===== src/rtl/sap1_pkg.sv =====
`default_nettype none
// =============================================================================
// Module      : sap1_pkg
// Description : Opcodes, ALU selects, T-state encoding and control word for the
//               SAP-1 extended control sequencer.
// Revision    : 1.0 - initial release
// =============================================================================
package sap1_pkg;

    localparam int T_MAX = 6;
    localparam int ST_W  = $clog2(T_MAX + 1);

    // Encoding doubles as the debug t_state value: T1..T6 = 1..6, HALT = 0.
    typedef enum logic [ST_W-1:0] {
        ST_HALT = 0,
        ST_T1   = 1,
        ST_T2   = 2,
        ST_T3   = 3,
        ST_T4   = 4,
        ST_T5   = 5,
        ST_T6   = 6
    } state_t;

    localparam logic [3:0] OP_NOP = 4'h0;
    localparam logic [3:0] OP_LDA = 4'h1;
    localparam logic [3:0] OP_ADD = 4'h2;
    localparam logic [3:0] OP_SUB = 4'h3;
    localparam logic [3:0] OP_AND = 4'h4;
    localparam logic [3:0] OP_OR  = 4'h5;
    localparam logic [3:0] OP_XOR = 4'h6;
    localparam logic [3:0] OP_NOT = 4'h7;
    localparam logic [3:0] OP_INC = 4'h8;
    localparam logic [3:0] OP_JMP = 4'h9;
    localparam logic [3:0] OP_JZ  = 4'hA;
    localparam logic [3:0] OP_OUT = 4'hE;
    localparam logic [3:0] OP_HLT = 4'hF;

    localparam logic [3:0] ALU_ADD = 4'b0000;
    localparam logic [3:0] ALU_SUB = 4'b0001;
    localparam logic [3:0] ALU_AND = 4'b0010;
    localparam logic [3:0] ALU_OR  = 4'b0011;
    localparam logic [3:0] ALU_XOR = 4'b0101;
    localparam logic [3:0] ALU_NOT = 4'b0110;
    localparam logic [3:0] ALU_INC = 4'b1001;

    typedef struct packed {
        logic       pc_oe;
        logic       pc_inc;
        logic       pc_load;
        logic       mar_load;
        logic       ram_oe;
        logic       ir_load;
        logic       ir_oe;
        logic       a_load;
        logic       a_oe;
        logic       b_load;
        logic       alu_oe;
        logic       out_load;
        logic [3:0] alu_sel;
    } ctrl_t;

    // Two-operand ALU instructions share the 6-cycle memory-operand sequence.
    function automatic logic is_alu2_op(input logic [3:0] op);
        return (op == OP_ADD) || (op == OP_SUB) || (op == OP_AND) ||
               (op == OP_OR)  || (op == OP_XOR);
    endfunction

    function automatic logic [3:0] alu2_sel(input logic [3:0] op);
        logic [3:0] sel;
        sel = ALU_ADD;
        case (op)
            OP_SUB:  sel = ALU_SUB;
            OP_AND:  sel = ALU_AND;
            OP_OR:   sel = ALU_OR;
            OP_XOR:  sel = ALU_XOR;
            default: sel = ALU_ADD;
        endcase
        return sel;
    endfunction

endpackage
`default_nettype wire


===== src/rtl/sap1_control_sequencer_if.sv =====
`default_nettype none
// =============================================================================
// Module      : sap1_control_sequencer_if
// Description : IR/flag inputs and datapath strobes of the SAP-1 sequencer.
// Revision    : 1.0 - initial release
// =============================================================================
interface sap1_control_sequencer_if;
    logic       run;
    logic [7:0] instr;
    logic       zero_flag;
    logic       pc_oe;
    logic       pc_inc;
    logic       pc_load;
    logic       mar_load;
    logic       ram_oe;
    logic       ir_load;
    logic       ir_oe;
    logic       a_load;
    logic       a_oe;
    logic       b_load;
    logic       alu_oe;
    logic [3:0] alu_sel;
    logic       out_load;
    logic       halted;
    logic [2:0] t_state;

    modport slave (
        input  run, instr, zero_flag,
        output pc_oe, pc_inc, pc_load, mar_load, ram_oe, ir_load, ir_oe,
               a_load, a_oe, b_load, alu_oe, alu_sel, out_load, halted, t_state
    );

    modport master (
        output run, instr, zero_flag,
        input  pc_oe, pc_inc, pc_load, mar_load, ram_oe, ir_load, ir_oe,
               a_load, a_oe, b_load, alu_oe, alu_sel, out_load, halted, t_state
    );
endinterface
`default_nettype wire


===== src/rtl/sap1_ctrl_decode.sv =====
`default_nettype none
// =============================================================================
// Module      : sap1_ctrl_decode
// Description : Combinational map of (T-state, opcode, zero_flag, run) to the
//               control word plus end-of-instruction / halt indications.
// Revision    : 1.0 - initial release
// =============================================================================
module sap1_ctrl_decode
    import sap1_pkg::*;
(
    input  state_t     i_state,
    input  logic [3:0] i_opcode,
    input  logic       i_zero_flag,
    input  logic       i_run,
    output ctrl_t      o_ctrl,
    output logic       o_last,
    output logic       o_halt
);

    ctrl_t w_ctrl;
    logic  w_last;
    logic  w_halt;

    always_comb begin
        w_ctrl = '0;
        w_last = 1'b0;
        w_halt = 1'b0;
        case (i_state)
            ST_T1: begin
                w_ctrl.pc_oe    = i_run;
                w_ctrl.mar_load = i_run;
            end
            ST_T2: w_ctrl.pc_inc = 1'b1;
            ST_T3: begin
                w_ctrl.ram_oe  = 1'b1;
                w_ctrl.ir_load = 1'b1;
            end
            ST_T4: begin
                case (i_opcode)
                    OP_LDA, OP_ADD, OP_SUB, OP_AND, OP_OR, OP_XOR: begin
                        w_ctrl.ir_oe    = 1'b1;
                        w_ctrl.mar_load = 1'b1;
                    end
                    OP_NOT, OP_INC: begin
                        w_ctrl.alu_oe  = 1'b1;
                        w_ctrl.a_load  = 1'b1;
                        w_ctrl.alu_sel = (i_opcode == OP_NOT) ? ALU_NOT : ALU_INC;
                        w_last         = 1'b1;
                    end
                    OP_JMP, OP_JZ: begin
                        w_ctrl.ir_oe   = (i_opcode == OP_JMP) || i_zero_flag;
                        w_ctrl.pc_load = (i_opcode == OP_JMP) || i_zero_flag;
                        w_last         = 1'b1;
                    end
                    OP_OUT: begin
                        w_ctrl.a_oe     = 1'b1;
                        w_ctrl.out_load = 1'b1;
                        w_last          = 1'b1;
                    end
                    OP_HLT: begin
                        w_last = 1'b1;
                        w_halt = 1'b1;
                    end
                    default: w_last = 1'b1;
                endcase
            end
            ST_T5: begin
                if (i_opcode == OP_LDA) begin
                    w_ctrl.ram_oe = 1'b1;
                    w_ctrl.a_load = 1'b1;
                    w_last        = 1'b1;
                end else if (is_alu2_op(i_opcode)) begin
                    w_ctrl.ram_oe = 1'b1;
                    w_ctrl.b_load = 1'b1;
                end else begin
                    w_last = 1'b1;
                end
            end
            ST_T6: begin
                w_last = 1'b1;
                if (is_alu2_op(i_opcode)) begin
                    w_ctrl.alu_oe  = 1'b1;
                    w_ctrl.a_load  = 1'b1;
                    w_ctrl.alu_sel = alu2_sel(i_opcode);
                end
            end
            default: ;
        endcase
    end

    assign o_ctrl = w_ctrl;
    assign o_last = w_last;
    assign o_halt = w_halt;

endmodule
`default_nettype wire


===== src/rtl/sap1_control_sequencer.sv =====
`default_nettype none
// =============================================================================
// Module      : sap1_control_sequencer
// Description : SAP-1 fetch/decode/execute controller: T-state register and
//               next-state logic around the combinational strobe decoder.
// Revision    : 1.0 - initial release
// =============================================================================
module sap1_control_sequencer
    import sap1_pkg::*;
#(
    parameter int T_MAX = sap1_pkg::T_MAX
) (
    input  logic                     clk,
    input  logic                     rst,
    sap1_control_sequencer_if.slave  bus
);

    localparam state_t c_last_state = state_t'(T_MAX);

    state_t     r_state;
    ctrl_t      w_ctrl;
    logic       w_last;
    logic       w_halt;
    logic       w_run;
    logic [3:0] w_opcode;

    // Reset is asynchronous, so the T1 fetch strobes are masked while it is held.
    assign w_run    = bus.run & ~rst;
    assign w_opcode = bus.instr[7:4];

    sap1_ctrl_decode u_decode (
        .i_state     (r_state),
        .i_opcode    (w_opcode),
        .i_zero_flag (bus.zero_flag),
        .i_run       (w_run),
        .o_ctrl      (w_ctrl),
        .o_last      (w_last),
        .o_halt      (w_halt)
    );

    always_ff @(posedge clk or posedge rst) begin
        if (rst) begin
            r_state <= ST_T1;
        end else begin
            case (r_state)
                ST_T1:   r_state <= bus.run ? ST_T2 : ST_T1;
                ST_T2:   r_state <= ST_T3;
                ST_T3:   r_state <= ST_T4;
                ST_T4, ST_T5, ST_T6: begin
                    if (w_halt)
                        r_state <= ST_HALT;
                    else if (w_last || r_state == c_last_state)
                        r_state <= ST_T1;
                    else
                        r_state <= state_t'(r_state + 1'b1);
                end
                ST_HALT: r_state <= ST_HALT;
                default: r_state <= ST_T1;
            endcase
        end
    end

    assign bus.pc_oe    = w_ctrl.pc_oe;
    assign bus.pc_inc   = w_ctrl.pc_inc;
    assign bus.pc_load  = w_ctrl.pc_load;
    assign bus.mar_load = w_ctrl.mar_load;
    assign bus.ram_oe   = w_ctrl.ram_oe;
    assign bus.ir_load  = w_ctrl.ir_load;
    assign bus.ir_oe    = w_ctrl.ir_oe;
    assign bus.a_load   = w_ctrl.a_load;
    assign bus.a_oe     = w_ctrl.a_oe;
    assign bus.b_load   = w_ctrl.b_load;
    assign bus.alu_oe   = w_ctrl.alu_oe;
    assign bus.alu_sel  = w_ctrl.alu_sel;
    assign bus.out_load = w_ctrl.out_load;
    assign bus.halted   = (r_state == ST_HALT);
    assign bus.t_state  = 3'(r_state);

endmodule
`default_nettype wire


===== src/flat_wrapper.sv =====
// flat-port wrapper written by rule: the top's interface ports become plain ports
module sap1_control_sequencer_flat import sap1_pkg::*;
#(
    parameter int T_MAX = sap1_pkg::T_MAX
)
  (clk, rst, bus_run, bus_instr, bus_zero_flag, bus_pc_oe, bus_pc_inc, bus_pc_load, bus_mar_load, bus_ram_oe, bus_ir_load, bus_ir_oe, bus_a_load, bus_a_oe, bus_b_load, bus_alu_oe, bus_alu_sel, bus_out_load, bus_halted, bus_t_state);
  sap1_control_sequencer_if bus_i ();
  input  logic clk;
  input  logic rst;
  input wire logic [$bits(bus_i.run)-1:0] bus_run;
  input wire logic [$bits(bus_i.instr)-1:0] bus_instr;
  input wire logic [$bits(bus_i.zero_flag)-1:0] bus_zero_flag;
  output wire logic [$bits(bus_i.pc_oe)-1:0] bus_pc_oe;
  output wire logic [$bits(bus_i.pc_inc)-1:0] bus_pc_inc;
  output wire logic [$bits(bus_i.pc_load)-1:0] bus_pc_load;
  output wire logic [$bits(bus_i.mar_load)-1:0] bus_mar_load;
  output wire logic [$bits(bus_i.ram_oe)-1:0] bus_ram_oe;
  output wire logic [$bits(bus_i.ir_load)-1:0] bus_ir_load;
  output wire logic [$bits(bus_i.ir_oe)-1:0] bus_ir_oe;
  output wire logic [$bits(bus_i.a_load)-1:0] bus_a_load;
  output wire logic [$bits(bus_i.a_oe)-1:0] bus_a_oe;
  output wire logic [$bits(bus_i.b_load)-1:0] bus_b_load;
  output wire logic [$bits(bus_i.alu_oe)-1:0] bus_alu_oe;
  output wire logic [$bits(bus_i.alu_sel)-1:0] bus_alu_sel;
  output wire logic [$bits(bus_i.out_load)-1:0] bus_out_load;
  output wire logic [$bits(bus_i.halted)-1:0] bus_halted;
  output wire logic [$bits(bus_i.t_state)-1:0] bus_t_state;
  assign bus_i.run = bus_run;
  assign bus_i.instr = bus_instr;
  assign bus_i.zero_flag = bus_zero_flag;
  assign bus_pc_oe = bus_i.pc_oe;
  assign bus_pc_inc = bus_i.pc_inc;
  assign bus_pc_load = bus_i.pc_load;
  assign bus_mar_load = bus_i.mar_load;
  assign bus_ram_oe = bus_i.ram_oe;
  assign bus_ir_load = bus_i.ir_load;
  assign bus_ir_oe = bus_i.ir_oe;
  assign bus_a_load = bus_i.a_load;
  assign bus_a_oe = bus_i.a_oe;
  assign bus_b_load = bus_i.b_load;
  assign bus_alu_oe = bus_i.alu_oe;
  assign bus_alu_sel = bus_i.alu_sel;
  assign bus_out_load = bus_i.out_load;
  assign bus_halted = bus_i.halted;
  assign bus_t_state = bus_i.t_state;
  sap1_control_sequencer #(.T_MAX(T_MAX)) u_core (.clk(clk), .rst(rst), .bus(bus_i));
endmodule

===== config.mk =====
export PLATFORM = asap7
export DESIGN_NAME = sap1_control_sequencer_flat
export DESIGN_NICKNAME = d
export VERILOG_FILES = /design/src/rtl/sap1_pkg.sv /design/src/rtl/sap1_control_sequencer_if.sv /design/src/rtl/sap1_ctrl_decode.sv /design/src/rtl/sap1_control_sequencer.sv /design/src/flat_wrapper.sv
export SDC_FILE = /design/constraint.sdc
export NUM_CORES = 1
export LEC_CHECK = 0
export BUFFER_PORTS_ARGS = -buffer_cell BUFx2_ASAP7_75t_R
export CAP_MARGIN = 20
export CORE_ASPECT_RATIO = 0.8
export CORE_MARGIN = 2
export CORE_UTILIZATION = 30
export CORNER = TC
export DETAILED_ROUTE_END_ITERATION = 8
export MAX_ROUTING_LAYER = M5
export SLEW_MARGIN = 0
export SYNTH_ARGS = -nofsm -noshare
export SYNTH_HDL_FRONTEND = slang
export SYNTH_SLANG_ARGS = --single-unit

===== constraint.sdc =====
# times in ps, capacitances in fF
create_clock -name clk -period 290 [get_ports clk]
set_clock_uncertainty 5 [all_clocks]
set_input_delay 14.5 -clock clk [delete_from_list [all_inputs] [get_ports clk]]
set_output_delay 14.5 -clock clk [all_outputs]
set_load 2 [all_outputs]

# --- After elaboration in Yosys (flattened, before gate mapping) ---
# Cells that the tools add are included.
totals:
  ff_bits: 3
  latch_bits: 0
  ram_bits: 0
  rom_bits: 0
  in_bits: 12
  output_inout_bits: 20
  wordCells: 68
  mem_count: 0
op_classes:
  addsub: 1
  mul: 0
  n_div: 0
  n_lt_le_gt_ge: 0
  eq_ne: 18
  shifts: 0
  mux: 35
  bitwise_logic: 2
  reduce_logical: 11
op_table:
  columns: ["op", "count"]
  rows:
  - ["$eq 4x4->1 const B", 5]
  - ["$mux 1", 20]
  - ["$eq 4x3->1 const B", 4]
  - ["$pmux 3 s5", 1]
  - ["$mux 4", 3]
  - ["$pmux 3 s4", 1]
  - ["$eq 3x3->1 const B", 3]
  - ["$eq 4x2->1 const B", 2]
  - ["$pmux 1 s2", 4]
  - ["$pmux 4 s2", 1]
  - ["$eq 3x2->1 const B", 2]
  - ["$logic_or 1x1->1", 6]
  - ["$mux 3", 2]
  - ["$pmux 1 s3", 2]
  - ["$reduce_or 6->1", 1]
  - ["$eq 4x1->1 const B", 1]
  - ["$reduce_or 2->1", 2]
  - ["$add 3x1->3 const B", 1]
  - ["$eq 3x1->1 const B", 1]
  - ["$logic_not 3->1", 1]
  - ["$reduce_or 3->1", 1]
  - ["$mux 2", 1]
  - ["$and 1x1->1", 1]
  - ["$not 1->1", 1]

# --- Logic depth before layout (Yosys ltp) ---
# Gate-level depths: netlist of run 1.
logic_depth:
  depth_word: 12
  depth_mapped: 5
  depth_no_buf: 4

# --- Modules after synthesis ---
# Synthesis of run 1 repeated with hierarchy kept, for this count alone.
unflattened:
  hier_cells: 85
  area_unflattened_um2: 8.865
modules_own_cells:
  columns: ["module", "instances", "cells_each", "area_each_um2"]
  rows:
  - ["sap1_ctrl_decode", 1, 62, 5.672]
  - ["sap1_control_sequencer", 1, 23, 3.193]

# --- Worst setup path before layout of run 1 ---
# No wires, ideal clock.
synth_path:
  path_kind: "reg2out"
  startpoint: "register u_core.r_state[1] (netlist: u_core.bus.t_state[1])"
  endpoint: "output bus_out_load"
  t_arrival_ps: 204.4
  required_time_ps: 270.5
  slack_ps: 66.1
  path_stages_with_launch: 6
  n_path_buf: 2
  path_cell_list: "DFFASRHQNx1 > BUFx12f > AND2x2 > AND3x1 > AND4x1 > BUFx2"
synth_via:
  elab_chain_cells: 2
synth_lines:
  columns: ["item", "line_no", "rtl"]
  rows:
  - ["from (decl)", "sap1_control_sequencer.sv:20", "state_t r_state;"]
  - ["from (signal assigned)", "sap1_control_sequencer.sv:46", "ST_T1: r_state <= bus.run ? ST_T2 : ST_T1;"]
  - ["from (signal assigned)", "sap1_control_sequencer.sv:55", "r_state <= state_t'(r_state + 1'b1);"]
  - ["$eq 3x3->1", null, null]
  - ["$mux 1", null, null]
  - ["to (decl)", "flat_wrapper.sv:25", "output wire logic [$bits(bus_i.out_load)-1:0] bus_out_load;"]
# No other way between the ends.

# --- Final worst setup path of run 1 ---
layout_path:
  startpoint: "register u_core.r_state[1] (netlist: u_core.bus.t_state[1])"
  endpoint: "output bus_a_load"
layout_via:
  elab_chain_cells: 2
  elab_cells_between_ends: 4
  cone_classes: "3 x eq/ne; 1 x mux"
layout_lines:
  columns: ["item", "line_no", "rtl"]
  rows:
  - ["$eq 3x3->1", "sap1_ctrl_decode.sv:28", "case (i_state)"]
  - ["$pmux 1 s3 *", "sap1_ctrl_decode.sv:28", null]
  - ["to (decl)", "flat_wrapper.sv:20", "output wire logic [$bits(bus_i.a_load)-1:0] bus_a_load;"]
# Every way passes the cells marked *; elsewhere a longest branch is shown, timed or not.

==> flow_summary.ini, run 1 <==
[floorplan]
die_area_sq_um = 87.4
initial_utilization_pct = 31.6
die_h_um = 8.77
io_pins = 32
core_sq_um = 27.0
num_rows = 17
die_width_um = 9.97

[critical_path]
reg2reg_slack_ps = 57
path_class = reg2out
start_kind = flop
endpoint_kind = output pin
rr_startpoint = u_core.bus.t_state[0]
reg2reg_to = u_core.bus.t_state[0]
reg2regPathDepth = 4
cp.required_ps = 271
cp.arrival_ps = 260
worstSetupStartpoint = u_core.bus.t_state[1]
critical_path.max_fanout = 15

[route]
drc = 0
via_per_inst = 5.87
drt-initial-drc-count = 31
drt_first_pass_iters = 4
num_vias = 845
wl_per_cell_um = 1.57
postRouteAntennaNets = 0
routed_wirelength_um = 226
dr_wl_m4_um = 19
wl_m3_um = 99
wl_m2_um = 82

[cells_and_area]
area_growth_pct = 32.8
multi_input_area_sq_um = 5.83
drive_gt1_share_pct = 47.3
fillers = 162
final_cells = 144
final_util_pct = 42.0
final-seq-area_sq_um = 1.14
nets = 123
final_cell_mix = BUFx2 (33), INVx1 (9), AND3x1 (9)
largest_register_ff_count = 3
n_antenna_cell = 0
layout_commonest_cell = BUFx2

[synth]
netlist_instances = 81
synth_area_leaders = DFFASRHQNx1 (13%), AND3x1 (9.2%), OA211x2 (6.8%)
ys_types = 28
netlist.area_leader.share_pct = 13.3
ys_ff_latch = 3
yosysWarningCount = 1
yosysSeqAreaShare_pct = 13.3
synth_area_sq_um = 8.54
yosysTopAreaCell = DFFASRHQNx1
syn_area_per_cell_sq_um = 0.105

[timing]
slew_headroom_pct = 72.8
holdWs_ps = 13.4
finalCritPeriodShare_pct = 96.5
fin_crit_ps = 280
rsz0062_at_grt = no
setup_viol = 0
worst_pin_slew_ps = 87.1
hold_violations = 0
final_max_slew_viol_count = 0
max_freq_mhz = 3570
finalSetupTns_ps = 0

[global_routing]
grt_pass1_vias = 785
grt-ovfl-total = 0
grt_use_m4_pct = 0.603
m3_usage_pct = 5.85
global_route.usage.total_pct = 4.23
grt_max_degree = 16
top_usage_layer = M2
globalRoutem2Util_pct = 7.03
grt_pass1_wl_um = 372

[clocking]
postCtsSetupBuffers = 0
ctsLongestPathBuffers = 2
root_buffer = BUFx2
numCtsBuffers = 3
clkLatencyLatePin_ps = 34
clkTransAtPathRegs_ps = 9
cts_max_level = 1
cts_sinks = 3
cts_tree = done

[power]
p_leak_nw = 9.84
powerDensity_mw_per_mm2 = 14600
p_total_w = 0.000166
ir_drop_mv = 6.71

[min_path]
hp-class = in2async

[place]
dp_hpwl_um = 182
dp.cells = 138
portBuffers = 27
place_congestion = 0.476

[status]
outcome = finished, final reports clean

[run]
drv_cap = 0
-- metrics by stage --
| stage | instance area (sq um) | setup slack (ps) |
|---|---|---|
| after floorplan | 8.63 | 66.1 |
| after CTS | 11.3 | 10.8 |
| after global placement | 10.9 | 49.6 |
| final | 11.3 | 10.2 |
| after global routing | 11.3 | 2.70 |
| after detailed placement | 10.9 | 48.3 |
-- logic make-up after synthesis --
family          Yosys count  share of synthesized area (%)
flops                     3                           13.3
buf+inv                  19                           17.9
other cells               1                          0.512
xor+xnor                  2                           3.75
compound gates           18                           23.9
simple gates             38                           40.6
-- how the worst max path moves through the flow --
stage / to / depth (start not counted)
3_5_place_dp: bus_a_load / 6
3_3_place_gp: bus_a_load / 6
5_1_grt: bus_a_load / 6
6_report: bus_a_load / 6
4_1_cts: bus_a_load / 6
2_1_floorplan: bus_out_load / 5
-- per-layer routing --
layer,share of wire (%),up-vias
M1,-,337
M6,0,0
M4,8.4,23
M2,36,419
M3,44,66
M5,11,0
M7,0,-
-- worst max-delay path: stages, from the launching register on --
cell and delay [ps]:
DFFASRHQNx1 59, BUFx6f 30, AND3x1 25, OA211x2 31, AO21x1 24, AO32x1 31, BUFx2 22
-- report_power, final --
part           internal (W)  switching [W]
logic             0.0000548      0.0000635
clock network     0.0000137     0.00000608
registers         0.0000194     0.00000830
-- synthesized netlist by cell type --
cell	n
NOR2x1	6
BUFx2	3
OR2x2	1
AND3x1	9
OR3x1	5
DFFASRHQNx1	3
NAND2x1	3
BUFx6f	1
TIEHIx1	1
XNOR2x2	2
OA21x2	1
INVx1	9
AO32x1	1
OA211x2	5
BUFx12f	1
INVx8	1
AOI221x1	1
AOI21x1	1
INVx3	1
AO22x1	1
BUFx4f	1
AND5x1	2
AO21x1	5
AND2x2	6
OR4x1	3
OAI21x1	3
AND4x1	3
BUFx3	2
-- what timing repair did --
item                                   4_1_cts  5_1_grt
hold buffers                                 2        0
endpoints found under the hold margin        3        0
gates resized for setup                      0        0
-- area by class of cell --
cell class                 instances  share of cell area [%]
inverter                          11                    5.40
tap                               34                    8.74
timing repair buffer              31                    20.7
tie                                3                    1.16
multi-input combinational         58                    51.4
sequential                         3                    10.0
clock buffer                       4                    2.57
Power figures use the tool's default switching activity.
==> inputs of run 2 (changes only) <==
ABC_AREA = 1   (was unset)
==> run 2 against run 1 <==
Sequential power is 11% lower. Utilization rose by 3.6 points. Wire length down 4.4%. Highest routed layer unchanged. Register-to-register slack better by 18 ps. Sequential cell count is the same. Largest power group unchanged. Cell count grew 7.6%. Critical path type unchanged. Largest cell class unchanged. Sequential share of layout area is 1.3 points lower.
==> flow_summary.ini, run 2 <==
[global_routing]
grt_pass1_wl_um = 348
global_route.usage.total_pct = 3.82
grt_max_degree = 7
grt-ovfl-total = 0
grt_pass1_vias = 783

[clocking]
ctsLongestPathBuffers = 2
clkTransAtPathRegs_ps = 10
clkLatencyLatePin_ps = 34
cts_max_level = 1
cts_tree = done
numCtsBuffers = 3
cts-resized-gates = 0
cts_sinks = 3
root_buffer = BUFx2

[floorplan]
initial_utilization_pct = 33.0
die_h_um = 9.01
die_area_sq_um = 92.5
io_pins = 32
core_sq_um = 28.5
num_rows = 17
die_width_um = 10.3

[power]
seqPwrFrac_pct = 13.6
clkPwrFrac_pct = 11.0
ir_drop_mv = 2.15
swShare_pct = 49.9
p_int_w = 0.0000911
powerDensity_mw_per_mm2 = 14000
netSwitchingPower_w = 0.0000908
power.share.combinational_pct = 75.4
p_leak_nw = 11.1

[synth]
yosysSeqAreaShare_pct = 12.1
synth_area_leaders = DFFASRHQNx1 (12%), OAI21x1 (8.7%), NAND2x2 (7.7%)
synth_most_common_cell = INVx1
synth_ff_type = DFFASRHQNx1
synth_area_sq_um = 9.42
async_flop_share_pct = 100
syn_area_per_cell_sq_um = 0.111
netlist_instances = 85
yosysWarningCount = 1
netlist.area_leader.share_pct = 12.1
yosysTopAreaCell = DFFASRHQNx1
ys_ff_latch = 3
ys_types = 28
synth_common_cells = INVx1 (15), NAND2x1 (7), OAI21x1 (7)

[cells_and_area]
largest_register_ff_count = 3
area_growth_pct = 38.1
multi_input_area_sq_um = 6.74
n_antenna_cell = 0
nets = 134
final_cell_mix = BUFx2 (33), INVx1 (15), NAND2x1 (7), OAI21x1 (7), NOR2x1 (6)
fillers = 169
final_cell_area_sq_um = 13.0
drive_gt1_share_pct = 49.6
layout_commonest_cell = BUFx2
final-seq-area_sq_um = 1.14

[critical_path]
slowest_delay_ps = 82
cp_slowest_cell = DFFASRHQNx1
path_class = reg2out
crit_family = simple AND/OR/NAND/NOR gates
cp.required_ps = 271
cp.arrival_ps = 253
reg2regPathDepth = 6
path_buf_inv = 2
worstPathCellList = INVx5 > NAND3x2 > OR3x2 > NAND3x1 > BUFx2
critical_path.max_fanout = 6
reg2reg_slack_ps = 75
endpoint_kind = output pin
rr_startpoint = u_core.bus.t_state[2]
start_kind = flop
reg2reg_to = u_core.bus.t_state[0]
worstSetupStartpoint = u_core.bus.t_state[2]

[route]
routed_wirelength_um = 216
drt-initial-drc-count = 12
via_per_inst = 5.06
drc = 0
wl_per_cell_um = 1.39
postRouteAntennaNets = 0
num_vias = 784
drt_first_pass_iters = 3

[timing]
setup_viol = 0
finalCritPeriodShare_pct = 93.9
hold_violations = 0
max_freq_mhz = 3670
slew_headroom_pct = 79.7
final_max_slew_viol_count = 0
finalSetupTns_ps = 0
rsz0062_at_grt = no
fin_crit_ps = 272
worst_pin_slew_ps = 65.0

[place]
placed_area_sq_um = 12.2
portBuffers = 27
place_congestion = 0.547
dp_hpwl_um = 193

[run]
drv_cap = 0

[min_path]
hp-class = in2async

[status]
outcome = finished, final reports clean
run 2: changes by cell type after synthesis, moves of 4 or more:
cell,delta
AND2x2,-4
AND3x1,-7
INVx1,+6
NAND2x1,+4
NAND2x2,+5
OA211x2,-5
OAI21x1,+4
run 2: worst reg2reg max path: cells and delay by family, from the launching register on:
| kind | cells | stage delay [ps] |
|---|---|---|
| flip-flops | 1 | 80 |
| AND/OR/NAND/NOR | 2 | 44 |
| AO/OA/AOI/OAI | 2 | 26 |
| buffers and inverters | 2 | 41 |
run 2: kinds of logic after synthesis:
group | synth area share (%)
flops | 12.1
simple gates | 50.8
compound gates | 20.7
buf+inv | 15.9
other cells | 0.464
run 2: final cells by class:
cell class                      instances  area share [%]
Clock buffer                            4            2.24
Tap cell                               34            7.62
Sequential cell                         3            8.74
Inverter                               21            8.74
Tie cell                                3            1.01
Timing Repair Buffer                   33            19.8
Multi-Input combinational cell         57            51.8
run 2: metrics by stage:
stage               hold slack [ps]  worst slack [ps]  total power (W)  util [%]  std cells
global placement               19.0              43.2         0.000150      42.8        146
detailed placement             19.3              42.4         0.000150      42.8        146
floorplan                     -4.49              69.7         0.000125         -         87
global route                   16.8              8.55         0.000191      45.6        155
CTS                          0.0483              5.27         0.000170      44.0        151
finish                         16.6              17.7         0.000182      45.6        155
run 2: repair_timing:
item                                    CTS  global route
endpoints found under the setup margin    0             3
setup buffers                             0             3
hold buffers                              1             1
hold endpoints to repair                  3             1
run 2: per-layer routing:
| layer | wire length [um] | global-route usage, % | up-vias |
|---|---|---|---|
| M6 | 0 | - | 0 |
| M5 | 27 | 2.82 | 0 |
| M4 | 17 | 1.48 | 20 |
| M3 | 84 | 4.89 | 30 |
| M1 | - | - | 334 |
| M2 | 86 | 5.52 | 400 |
| M7 | 0 | - | - |
run 2: worst max-delay path by stage:
stage | cells after the start | endpoint | slack [ps]
floorplan | 5 | bus_out_load | 70
global placement | 5 | bus_a_load | 43
detailed placement | 5 | bus_a_load | 42
CTS | 5 | bus_a_load | 5
global route | 5 | bus_a_load | 9
finish | 5 | bus_a_load | 18
run 2: power by group through the flow:
| stage | Clock [W] | Combinational (W) | Sequential (W) |
|---|---|---|---|
| after global placement | 0 | 0.000114 | 0.0000359 |
| after CTS | 0.0000199 | 0.000115 | 0.0000358 |
| after floorplan | 0 | 0.0000964 | 0.0000281 |
| final | 0.0000200 | 0.000137 | 0.0000247 |
| after global routing | 0.0000213 | 0.000144 | 0.0000250 |
| after detailed placement | 0 | 0.000114 | 0.0000360 |
==> inputs of run 3 (changes only) <==
CELL_PAD_IN_SITES_DETAIL_PLACEMENT = 1   (was unset)
CELL_PAD_IN_SITES_GLOBAL_PLACEMENT = 1   (was unset)
PLACE_DENSITY_LB_ADDON = 0.1   (was unset)
==> run 3 against run 2 <==
Die area did not move. Worst hold slack improved by 1.5 ps. Critical path type unchanged. Highest routed layer unchanged. Count of clock-buffer cells in the layout unchanged. Global-route usage rose by 0.28 points. Critical endpoint unchanged.
==> flow_summary.ini, run 3 (synthesis gave the netlist of run 2 again) <==
[status]
outcome = finished, final reports clean

[timing]
rsz0062_at_grt = no
worst_pin_slew_ps = 87.6
hold_violations = 0
finalSetupTns_ps = 0
final_max_slew_viol_count = 0
holdWs_ps = 18.0
setup_viol = 0
slew_headroom_pct = 72.6
max_freq_mhz = 3570
fin_crit_ps = 280
finalCritPeriodShare_pct = 96.7

[critical_path]
start_kind = flop
cp.required_ps = 271
cp.arrival_ps = 261
reg2reg_slack_ps = 54
reg2regPathDepth = 6
path_class = reg2out
endpoint_kind = output pin
reg2reg_to = u_core.bus.t_state[0]
critical_path.max_fanout = 7
rr_startpoint = u_core.bus.t_state[0]

[power]
powerDensity_mw_per_mm2 = 13400
swShare_pct = 52.4
ir_drop_mv = 1.85
seqPwrFrac_pct = 19.6
power.share.combinational_pct = 68.8
clkPwrFrac_pct = 11.7
p_leak_nw = 10.6
netSwitchingPower_w = 0.0000887
p_total_w = 0.000169
p_int_w = 0.0000806

[clocking]
clkLatencyLatePin_ps = 34
cts_tree = done
cts_sinks = 3
ctsLongestPathBuffers = 2
root_buffer = BUFx2
numCtsBuffers = 3
postCtsSetupBuffers = 0
cts_max_level = 1
clkTransAtPathRegs_ps = 9

[place]
placed_area_sq_um = 12.2
dp_hpwl_um = 202
place_congestion = 0.550
portBuffers = 27

[route]
num_vias = 763
postRouteAntennaNets = 0
routed_wirelength_um = 223
drt_first_pass_iters = 3
via_per_inst = 5.02
drc = 0
wl_per_cell_um = 1.47
drt-initial-drc-count = 45

[cells_and_area]
final_util_pct = 44.3
final_cell_area_sq_um = 12.6
largest_register_ff_count = 3
nets = 131
n_antenna_cell = 0
area_growth_pct = 34.1
layout_commonest_cell = BUFx2
drive_gt1_share_pct = 48.3
fillers = 218
final_cell_mix = BUFx2 (33), INVx1 (15), NAND2x1 (7), OAI21x1 (7), NOR2x1 (6)

[global_routing]
grt_pass1_vias = 803
grt-ovfl-total = 0
grt_max_degree = 8
global_route.usage.total_pct = 4.10
grt_pass1_wl_um = 369

[floorplan]
die_h_um = 9.01
io_pins = 32
initial_utilization_pct = 33.0
die_width_um = 10.3
core_sq_um = 28.5
die_area_sq_um = 92.5
num_rows = 17

[run]
drv_cap = 0

[min_path]
hp-class = in2async
-- run 3: timing repair --
action	CTS	global route
hold buffers	2	0
setup endpoints to repair	0	0
resized for setup	0	0
endpoints found under the hold margin	3	0
-- run 3: worst max-delay path by stage --
stage                     slack [ps]                  start            to  cells past startpoint
after CTS                          8  u_core.bus.t_state[0]    bus_a_load                      6
after detailed placement          46  u_core.bus.t_state[0]    bus_a_load                      6
after global routing             0.9  u_core.bus.t_state[1]    bus_a_load                      5
final                             10  u_core.bus.t_state[0]    bus_a_load                      6
after floorplan                   70  u_core.bus.t_state[2]  bus_out_load                      5
after global placement            45  u_core.bus.t_state[0]    bus_a_load                      6
-- run 3: stage by stage --
step	instances	setup WS [ps]
2_1_floorplan	87	69.7
3_3_place_gp	146	45.2
3_5_place_dp	146	45.7
4_1_cts	152	8.08
5_1_grt	152	0.868
6_report	152	9.57
-- run 3: layout make-up --
| type | count | area (sq um) | area share, % |
|---|---|---|---|
| clock buffer | 4 | 0.292 | 2.31 |
| inverter | 21 | 1.14 | 9.01 |
| multi-input combinational | 57 | 6.74 | 53.3 |
| sequential | 3 | 1.14 | 9.01 |
| tap | 34 | 0.991 | 7.85 |
| tie | 3 | 0.131 | 1.04 |
| timing repair buffer | 30 | 2.20 | 17.4 |
-- run 3: power groups by stage --
stage	Combinational (W)	Clock, W	Sequential, W
after global placement	0.000118	0	0.0000333
after detailed placement	0.000118	0	0.0000332
after floorplan	0.0000964	0	0.0000281
after CTS	0.000118	0.0000199	0.0000330
after global routing	0.000123	0.0000205	0.0000335
final	0.000116	0.0000198	0.0000331
-- run 3: worst max-delay path, cell delays in order, from the launching register on --
cell and delay [ps]:
DFFASRHQNx1 83, BUFx3 40, INVx4 12, AND3x4 30, NAND2x1 17, NAND3x1 20, BUFx2 24
-- run 3: layer usage --
metal  wire, um  part of all wire (%)  up-vias  track usage, %
M6            0                     0        0               -
M2           96                    43      377            6.88
M3           82                    37       43            4.99
M7            0                     0        -               -
M1            -                     -      328               -
M5           17                   7.6        0            1.57
M4           28                    13       15            2.12
